[src/rtl/seq_normalizer32_pkg.sv]
// ---------------------------------------------------------------------------
// seq_normalizer32_pkg
//   Shared definitions for the multi-cycle 32-bit normalizer:
//   - data/count widths
//   - FSM state encodings (IDLE / RUN / FIN)
//   - the binary-search step table (16, 8, 4, 2, 1)
// ---------------------------------------------------------------------------
package seq_normalizer32_pkg;

  localparam int NORM_WIDTH = 32;
  localparam int NORM_CNT_W = 6;

  typedef logic [NORM_WIDTH-1:0] word_t;
  typedef logic [NORM_CNT_W-1:0] count_t;

  // FSM state encodings
  localparam logic [1:0] ST_IDLE = 2'd0;
  localparam logic [1:0] ST_RUN  = 2'd1;
  localparam logic [1:0] ST_FIN  = 2'd2;

  // Step index of the final (k = 1) step; the FSM leaves RUN on this step.
  localparam logic [2:0] STEP_LAST = 3'd4;

  // Count reported for an all-zero operand.
  localparam count_t CNT_ZERO_OPERAND = 6'd32;

  // Step table: index 0..4 selects shift amount 16, 8, 4, 2, 1.
  function automatic count_t step_amount(input logic [2:0] step);
    case (step)
      3'd0:    step_amount = 6'd16;
      3'd1:    step_amount = 6'd8;
      3'd2:    step_amount = 6'd4;
      3'd3:    step_amount = 6'd2;
      default: step_amount = 6'd1;
    endcase
  endfunction

endpackage

[src/rtl/seq_normalizer32_norm_step.sv]
// ---------------------------------------------------------------------------
// seq_normalizer32_norm_step
//   One combinational normalization stage. Tests whether the k bits at the
//   outgoing end of the word are all zero and, if so, shifts them out.
//
//   Ports:
//     w_in   [31:0] in   current working word
//     k_sel  [2:0]  in   step index (0..4 -> k = 16, 8, 4, 2, 1)
//     dir           in   0 = shift left (leading zeros), 1 = shift right
//     w_out  [31:0] out  w_in shifted by k when take, else w_in
//     take          out  the k tested bits were all zero
//     inc    [5:0]  out  k, the count increment applied when take is set
// ---------------------------------------------------------------------------
module seq_normalizer32_norm_step
  import seq_normalizer32_pkg::*;
(
  input  word_t       w_in,
  input  logic [2:0]  k_sel,
  input  logic        dir,
  output word_t       w_out,
  output logic        take,
  output count_t      inc
);

  localparam word_t ALL_ONES = {NORM_WIDTH{1'b1}};

  count_t k;
  word_t  test_mask;

  always_comb begin
    k = step_amount(k_sel);
    // Left mode tests the top k bits, right mode the bottom k bits.
    if (dir) begin
      test_mask = ~(ALL_ONES << k);
    end else begin
      test_mask = ~(ALL_ONES >> k);
    end
    take = ((w_in & test_mask) == '0);
    if (!take) begin
      w_out = w_in;
    end else if (dir) begin
      w_out = w_in >> k;
    end else begin
      w_out = w_in << k;
    end
    inc = k;
  end

endmodule

[src/rtl/seq_normalizer32.sv]
// ---------------------------------------------------------------------------
// seq_normalizer32
//   Multi-cycle 32-bit normalizer. Shifts the operand until bit 31 (left
//   mode) or bit 0 (right mode) is set and reports the shift count, using a
//   five-step binary search (16, 8, 4, 2, 1). Latency is fixed: DONE pulses
//   five clock edges after the edge that accepts START.
//
//   Parameters:
//     WIDTH  data width (only 32 supported)
//     CNT_W  count width (must hold 32)
//
//   Ports:
//     CLK          in   clock, rising edge
//     RST          in   synchronous reset, active-high
//     START        in   request, sampled when not busy (IDLE or FIN)
//     DIR          in   0 = leading zeros, 1 = trailing zeros
//     D     [31:0] in   operand
//     Y     [31:0] out  normalized result (valid from DONE to next START)
//     CNT   [5:0]  out  shift count 0..32
//     ZERO         out  operand was zero
//     BUSY         out  operation in progress (RUN)
//     DONE         out  one-cycle completion pulse (FIN)
// ---------------------------------------------------------------------------
module seq_normalizer32
  import seq_normalizer32_pkg::*;
#(
  parameter int WIDTH = NORM_WIDTH,
  parameter int CNT_W = NORM_CNT_W
) (
  input  logic             CLK,
  input  logic             RST,
  input  logic             START,
  input  logic             DIR,
  input  logic [WIDTH-1:0] D,
  output logic [WIDTH-1:0] Y,
  output logic [CNT_W-1:0] CNT,
  output logic             ZERO,
  output logic             BUSY,
  output logic             DONE
);

  logic [1:0] state_q, state_d;
  word_t      w_q,     w_d;
  logic       dir_q,   dir_d;
  count_t     cnt_q,   cnt_d;
  logic       zero_q,  zero_d;
  logic [2:0] step_q,  step_d;

  word_t      step_w;
  logic       step_take;
  count_t     step_inc;

  // A single stage, reused on each RUN cycle with the step counter as k.
  seq_normalizer32_norm_step u_step (
    .w_in  (w_q),
    .k_sel (step_q),
    .dir   (dir_q),
    .w_out (step_w),
    .take  (step_take),
    .inc   (step_inc)
  );

  always_comb begin
    state_d = state_q;
    w_d     = w_q;
    dir_d   = dir_q;
    cnt_d   = cnt_q;
    zero_d  = zero_q;
    step_d  = step_q;

    case (state_q)
      ST_IDLE, ST_FIN: begin
        if (START) begin
          w_d     = D;
          dir_d   = DIR;
          cnt_d   = '0;
          zero_d  = (D == '0);
          step_d  = '0;
          state_d = ST_RUN;
        end else begin
          state_d = ST_IDLE;
        end
      end

      ST_RUN: begin
        if (step_take) begin
          w_d   = step_w;
          cnt_d = cnt_q + step_inc;
        end
        step_d = step_q + 3'd1;
        if (step_q == STEP_LAST) begin
          state_d = ST_FIN;
          // A zero operand takes every step and would sum to 31; report 32.
          if (zero_q) begin
            cnt_d = CNT_ZERO_OPERAND;
          end
        end
      end

      default: begin
        state_d = ST_IDLE;
      end
    endcase
  end

  always_ff @(posedge CLK) begin
    if (RST) begin
      state_q <= ST_IDLE;
      w_q     <= '0;
      dir_q   <= 1'b0;
      cnt_q   <= '0;
      zero_q  <= 1'b0;
      step_q  <= '0;
    end else begin
      state_q <= state_d;
      w_q     <= w_d;
      dir_q   <= dir_d;
      cnt_q   <= cnt_d;
      zero_q  <= zero_d;
      step_q  <= step_d;
    end
  end

  assign Y    = w_q;
  assign CNT  = cnt_q;
  assign ZERO = zero_q;
  assign BUSY = (state_q == ST_RUN);
  assign DONE = (state_q == ST_FIN);

endmodule

[config.mk]
export PLATFORM = asap7
export DESIGN_NAME = seq_normalizer32
export DESIGN_NICKNAME = d
export VERILOG_FILES = /design/src/rtl/seq_normalizer32_pkg.sv /design/src/rtl/seq_normalizer32_norm_step.sv /design/src/rtl/seq_normalizer32.sv
export SDC_FILE = /design/constraint.sdc
export NUM_CORES = 1
export LEC_CHECK = 0
export BUFFER_PORTS_ARGS = -buffer_cell BUFx2_ASAP7_75t_R
export CORE_AREA = 2 2 17.7 17.9
export CORNER = TC
export DETAILED_ROUTE_END_ITERATION = 6
export DIE_AREA = 0 0 19.7 19.9
export GPL_TIMING_DRIVEN = 0
export SLEW_MARGIN = 25
export SYNTH_ARGS = -nofsm -noshare
export SYNTH_HDL_FRONTEND = slang
export SYNTH_SLANG_ARGS = --single-unit
[constraint.sdc]
# times in ps, capacitances in fF
create_clock -name CLK -period 469 [get_ports CLK]
set_input_delay 23.45 -clock CLK [delete_from_list [all_inputs] [get_ports CLK]]
set_output_delay 23.45 -clock CLK [all_outputs]
set_load 1 [all_outputs]
==> flow_metrics.env, run 1 <==
export IMPL_finalSetupViolations=0
export IMPL_clock_path_buffers=2
export IMPL_yosysWarnings=1
export IMPL_ir_drop_v=0.00289
export IMPL_ant_nets=0
export IMPL_wl_per_cell_um=4.16
export IMPL_multi_input_area_um2=60.7
export IMPL_dpl_cell_area_um2=91.3
export IMPL_overflow=0
export IMPL_register_area_um2=13.1
export IMPL_place_inst=918
export IMPL_tns_ps=0
export IMPL_crit_arrival_ps=498
export IMPL_start_util=0.337
export IMPL_rr_endpoint="CNT[3]$_SDFFE_PP0P_"
export IMPL_min_period_over_period=0.951
export IMPL_die_w_um=19.7
export IMPL_fin_hold_ws_ps=3.79
export IMPL_cts_buffers=5
export IMPL_setup_slack_ps=23.2
export IMPL_fin_cells=930
export IMPL_synthCells=727
export IMPL_die_h_um=19.9
export IMPL_rows=58
export IMPL_routed_wl_um=3870
export IMPL_fmax_mhz=2240
export IMPL_async_flop_share=0
export IMPL_drive_gt1_frac=0.450
export IMPL_hpwl_um=2940
export IMPL_fillers=1287
export IMPL_p_leak_nw=88.1
export IMPL_startpoint="step_q[2]$_SDFFE_PP0P_"
export IMPL_dr_wl_m3_um=1670
export IMPL_wl_m2_um=1170
export IMPL_antenna_diode_count=0
export IMPL_grt_pass1_wl_um=5270
export IMPL_hold_viol=0
export IMPL_via_count=9254
export IMPL_status="complete, no violations"
export IMPL_io_pins=77
export IMPL_cts_num_sinks=45
export IMPL_drtIter0Drc=337
export IMPL_reg2reg_depth=11
export IMPL_r2r_start="step_q[2]$_SDFFE_PP0P_"
export IMPL_hp_class="in -> reg"
export IMPL_worstMarginPinSlew_ps=122
export IMPL_drv_slew=0
export IMPL_grt_max_degree=14
export IMPL_grt_usage=0.114
export IMPL_clk_latency_ps=62
export IMPL_die_area_um2=392
export IMPL_period_minus_slack_ps=446
export IMPL_drc=0
export IMPL_syn_nets=765
export IMPL_gp_congestion=0.735
export IMPL_synthesis_area_um2=82.5
export IMPL_port_buffers=75
export IMPL_core_area_um2=244
export IMPL_rsz0062_at_grt="no"
export IMPL_cts_tree="built"
export IMPL_pre_cts_slack_ps=32.8
export IMPL_cts_max_level=2
export IMPL_drt_pre_antenna_iters=5
export IMPL_grt_pass1_vias=7641
export IMPL_rrSetupSlack_ps=23
export IMPL_synth_cell_types=47
export IMPL_cts_root_buf="BUFx4"
export IMPL_cp_max_fo=10
export IMPL_viasPerCell=9.95
export IMPL_max_cap_violations=0
export IMPL_cp_required_ps=521
export IMPL_synth_seq_area_share=0.159
export IMPL_syn_avg_cell_area_um2=0.113
export IMPL_endpoint_kind="flop"
export IMPL_wl_m4_um=718
export IMPL_power_density_nw_per_um2=4810
export IMPL_power_total_uw=446
export IMPL_cp_start_kind="flop"
export IMPL_slew_limit_headroom=0.619
export IMPL_worst_clock_skew_ps=5.46
export IMPL_post_route_util=0.379
export IMPL_endpoint="CNT[3]$_SDFFE_PP0P_"
export IMPL_crit_type="reg -> reg"
export IMPL_synth_seq_cells=45
export IMPL_ys_flop_type="DFFHQNx1"
export IMPL_path_clk_slew_ps=29
export IMPL_nNetsFinal=851
export IMPL_area_delta_synth_final_pct=12.4
export IMPL_finalInstanceArea_um2=92.7
==> routing by layer <==
| metal | up-vias | GRT usage | part of all wire |
|---|---|---|---|
| M7 | - | 0.00233 | 0.0021 |
| M6 | 2 | 0.000155 | 0.0028 |
| M5 | 13 | 0.0483 | 0.074 |
| M4 | 254 | 0.0540 | 0.19 |
| M3 | 1255 | 0.215 | 0.43 |
| M2 | 4800 | 0.238 | 0.30 |
| M1 | 2930 | - | - |
==> state kept, by name, indices dropped and copies added, names as in the netlist <==
| register | flops |
|---|---|
| CNT | 6 |
| Y | 32 |
| dir_q | 1 |
| step_q | 3 |
| ZERO | 1 |
| state_q | 2 |
==> worst max-delay path, cell delays in order (launching register included) <==
cell	delay, ps
DFFHQNx1	70
BUFx3	38
BUFx3	35
BUFx3	38
BUFx2	48
OA21x2	36
NOR2x1	20
FAx1	32
XNOR2x2	45
OAI21x1	13
AO221x1	27
AND3x1	24
==> synth_stat cells, drive strengths merged, types with 16 or more instances <==
cell type	count	area share
OA211	43	0.061
NOR2	38	0.041
AND3	51	0.056
OR4	23	0.028
OR3	29	0.031
DFFHQN	45	0.16
OAI21	16	0.023
NAND2	36	0.039
BUF	76	0.074
INV	56	0.031
OA21	79	0.098
AND4	16	0.020
AO32	26	0.037
AND2	30	0.033
AO21	43	0.046
AO221	34	0.060
==> worst min path at each step <==
stage | startpoint | to | slack (ps) | cells past startpoint
2_1_floorplan | D[27] | Y[27]$_SDFFE_PP0P_ | 33 | 2
3_3_place_gp | D[27] | Y[27]$_SDFFE_PP0P_ | 57 | 3
3_5_place_dp | D[27] | Y[27]$_SDFFE_PP0P_ | 57 | 3
4_1_cts | RST | Y[5]$_SDFFE_PP0P_ | 3 | 3
5_1_grt | RST | Y[5]$_SDFFE_PP0P_ | 1 | 3
6_report | D[6] | Y[6]$_SDFFE_PP0P_ | 4 | 3
==> cell usage in the layout, fill, tap and decap left out, types with 4 or more instances in the layout <==
cell / instances
BUFx2: 138
OA21x2: 79
INVx1: 51
AND3x1: 50
DFFHQNx1: 45
AO21x1: 43
OA211x2: 43
NOR2x1: 37
NAND2x1: 35
AO221x1: 34
OR3x1: 29
AND2x2: 29
AO32x1: 26
OR4x1: 23
BUFx3: 16
OAI21x1: 16
AND4x1: 15
OR2x2: 11
AOI21x1: 8
OA22x2: 7
OA31x2: 7
AOI22x1: 6
AOI221x1: 6
OAI22x1: 6
AO22x1: 5
AOI211x1: 5
BUFx4: 5
INVx2: 4
AO31x2: 4
AO211x2: 4
==> logic make-up after synthesis <==
kind of cell             count (synthesis)  synth area share
AO/OA/AOI/OAI                          305             0.458
AND/OR/NAND/NOR                        240             0.268
buffers and inverters                  132             0.105
flip-flops                              45             0.159
adder cells (fa/ha/maj)                  3           0.00654
XOR/XNOR                                 2           0.00389
==> repair_timing <==
item,4_1_cts,5_1_grt
hold endpoints to repair,4,0
setup buffers,0,0
hold buffers,4,0
gates resized for setup,0,0
==> power breakdown <==
| group | total, mW | switching (mW) | internal [mW] |
|---|---|---|---|
| logic | 0.219 | 0.122 | 0.0972 |
| registers | 0.142 | 0.0151 | 0.126 |
| clock network | 0.0854 | 0.0406 | 0.0447 |
| total | 0.446 | 0.178 | 0.268 |
==> cell type report <==
class / count / area share
inverters: 56 / 0.0275
multi-input cells: 550 / 0.655
clock buffers: 8 / 0.0118
flip-flops and latches: 45 / 0.142
repair buffers: 79 / 0.0621
plain buffers: 76 / 0.0656
well taps: 116 / 0.0365
No activity file was read; power rests on OpenSTA's default activity.
==> inputs of run 2 (changes only) <==
CELL_PAD_IN_SITES_DETAIL_PLACEMENT = 1   (was unset)
CELL_PAD_IN_SITES_GLOBAL_PLACEMENT = 2   (was unset)
CORE_AREA = 2 2 18.5 18.7   (was 2 2 17.7 17.9)
DIE_AREA = 0 0 20.5 20.7   (was 0 0 19.7 19.9)
PLACE_DENSITY_LB_ADDON = 0.1   (was unset)
SYNTH_HIERARCHICAL = 1   (was unset)
SYNTH_MINIMUM_KEEP_SIZE = 0   (was unset)
==> run 2 against run 1 <==
Net effect: worst hold slack lost 0.59 ps; final cell count is 16% higher; clock-buffer cell count decreased by 1; setup slack worse by 17 ps; clock power up 5.0%; largest power group unchanged.
==> flow_metrics.env, run 2 <==
export IMPL_yosysWarnings=33
export IMPL_synthAdderAreaFrac=0.00528
export IMPL_finalInstanceArea_um2=104
export IMPL_fmax_mhz=2160
export IMPL_fin_cells=1075
export IMPL_cts_buffers=5
export IMPL_worst_clock_skew_ps=4.96
export IMPL_drtIter0Drc=267
export IMPL_routed_wl_um=4140
export IMPL_synthTopCellsByArea="DFFHQNx1 (14%), AO21x1 (9.9%), OA211x2 (8.5%)"
export IMPL_layout_common_cells="BUFx2 (145), AO21x1 (103), OA211x2 (66)"
export IMPL_drc=0
export IMPL_switching_share=0.397
export IMPL_ys_flop_type="DFFHQNx1"
export IMPL_cts_tree="built"
export IMPL_multi_input_area_um2=67.6
export IMPL_clk_latency_ps=62
export IMPL_rows=61
export IMPL_die_area_um2=424
export IMPL_worstMarginPinSlew_ps=99.5
export IMPL_power_density_nw_per_um2=4770
export IMPL_viasPerCell=9.27
export IMPL_synth_seq_area_share=0.144
export IMPL_async_flop_share=0
export IMPL_syn_avg_cell_area_um2=0.108
export IMPL_cts_num_sinks=45
export IMPL_synth_top_area_frac=0.144
export IMPL_place_inst=1042
export IMPL_ant_nets=0
export IMPL_grt_pass1_vias=8796
export IMPL_die_h_um=20.7
export IMPL_io_pins=77
export IMPL_syn_nets=882
export IMPL_power_internal_uw=300
export IMPL_die_w_um=20.5
export IMPL_synth_comb_area_leader="compound AO/OA/AOI/OAI gates"
export IMPL_max_cap_violations=0
export IMPL_period_minus_slack_ps=463
export IMPL_setup_slack_ps=6.19
export IMPL_port_buffers=75
export IMPL_endpoint_kind="flop"
export IMPL_final_common_cell="BUFx2"
export IMPL_synthesis_area_um2=91.1
export IMPL_seqPwrFrac=0.266
export IMPL_pre_cts_slack_ps=-69.4
export IMPL_overflow=0
export IMPL_largest_reg_flops=32
export IMPL_register_area_um2=13.1
export IMPL_drive_gt1_frac=0.481
export IMPL_rsz0062_at_grt="no"
export IMPL_nNetsFinal=989
export IMPL_hold_viol=0
export IMPL_synth_compound_area_frac=0.422
export IMPL_start_util=0.337
export IMPL_finalSetupViolations=0
export IMPL_drt_pre_antenna_iters=5
export IMPL_path_clk_slew_ps=32
export IMPL_p_clk_frac=0.180
export IMPL_grt_max_degree=20
export IMPL_cp_required_ps=517
export IMPL_core_area_um2=270
export IMPL_cp_max_fo=11
export IMPL_dpl_cell_area_um2=100
export IMPL_grt_pass1_wl_um=5750
export IMPL_fillers=1781
export IMPL_pwr_share_comb=0.554
export IMPL_clock_path_buffers=2
export IMPL_synth_xor_area_frac=0.0125
export IMPL_switchingPower_uw=197
export IMPL_area_delta_synth_final_pct=14.4
export IMPL_yosys_area_top_type="DFFHQNx1"
export IMPL_hpwl_um=3150
export IMPL_grt_usage=0.111
export IMPL_cts_root_buf="BUFx4"
export IMPL_antenna_diode_count=0
export IMPL_gp_congestion=0.658
export IMPL_synthCells=845
export IMPL_hp_class="in -> reg"
export IMPL_slew_limit_headroom=0.689
export IMPL_crit_arrival_ps=511
export IMPL_wl_per_cell_um=3.85
export IMPL_drv_slew=0
export IMPL_p_leak_nw=105
export IMPL_ir_drop_v=0.00166
export IMPL_cp_start_kind="flop"
export IMPL_synthSimpleGateAreaFrac=0.301
export IMPL_synthTopCellsByCount="AO21x1 (103), BUFx2 (71), OA211x2 (66)"
export IMPL_synth_cell_types=53
export IMPL_yosysMostFrequentCell="AO21x1"
export IMPL_cts_max_level=2
export IMPL_crit_type="reg -> reg"
export IMPL_min_period_over_period=0.987
export IMPL_synth_seq_cells=45
export IMPL_status="complete, no violations"
export IMPL_via_count=9964
==> run 2: cells by family after synthesis <==
family,count (synthesis)
AO/OA/AOI/OAI,334
XOR/XNOR,7
adder cells (fa/ha/maj),3
buffers and inverters,159
flip-flops,45
other,1
AND/OR/NAND/NOR,296
==> run 2: area by class of cell <==
cell class,count,area share
plain buffers,87,0.0716
well taps,122,0.0341
flip-flops and latches,45,0.126
clock inverters,1,0.000699
multi-input cells,641,0.649
inverters,69,0.0323
repair buffers,102,0.0760
tie cells,1,0.000420
clock buffers,7,0.0102
==> run 2: timing repair <==
action,in CTS,in global routing
cloned,4,0
resized for setup,30,6
hold buffers,4,0
setup buffers,18,2
setup endpoints to repair,37,34
pin swaps,5,1
endpoints found under the hold margin,5,0
==> run 2: through the flow <==
stage | power (mW) | hold slack, ps | TNS [ps] | util
after global placement | 0.396 | 43.6 | -2072 | 0.370
after global routing | 0.507 | 4.17 | 0 | 0.386
after floorplan | 0.335 | 39.1 | -58.8 | -
after CTS | 0.492 | 2.95 | 0 | 0.384
after detailed placement | 0.396 | 44.1 | -2103 | 0.370
final | 0.498 | 3.20 | 0 | 0.386
==> run 2: path summary, 6_finish.rpt <==
| check | from | end | slack (ps) | cells after the start |
|---|---|---|---|---|
| setup / recovery | step_q[1]$_SDFFE_PP0P_ | CNT[3]$_SDFFE_PP0P_ | 6 | 12 |
| hold / removal | START | ZERO$_SDFFE_PP0P_ | 3 | 4 |
| setup reg to reg | step_q[1]$_SDFFE_PP0P_ | CNT[3]$_SDFFE_PP0P_ | 6 | 12 |
| hold reg to reg | ZERO$_SDFFE_PP0P_ | ZERO$_SDFFE_PP0P_ | 74 | 2 |
==> run 2: routing by layer <==
metal,GRT usage,share of wire,up-vias,routed length (um)
M1,-,-,3373,-
M2,0.242,0.34,5482,1400
M3,0.231,0.49,967,2030
M4,0.0355,0.13,140,534
M5,0.0282,0.040,2,164
M6,0,0,0,0
M7,0,0,-,0
==> run 2: worst max-delay path: stages, from the launching register on <==
cell	delay (ps)
DFFHQNx1	62
INVx2	17
BUFx6f	24
INVx1	35
OR3x1	47
INVx2	23
BUFx3	38
INVx1	24
OA211x2	36
OR3x2	44
XNOR2x1	28
OR4x1	43
NAND3x1	17
==> run 2: power groups by stage <==
stage / logic, mW / registers (mW) / clock network, mW
after floorplan: 0.198 / 0.137 / 0
after global routing: 0.281 / 0.133 / 0.0926
final: 0.276 / 0.132 / 0.0897
after global placement: 0.259 / 0.137 / 0
after CTS: 0.269 / 0.132 / 0.0900
after detailed placement: 0.258 / 0.137 / 0
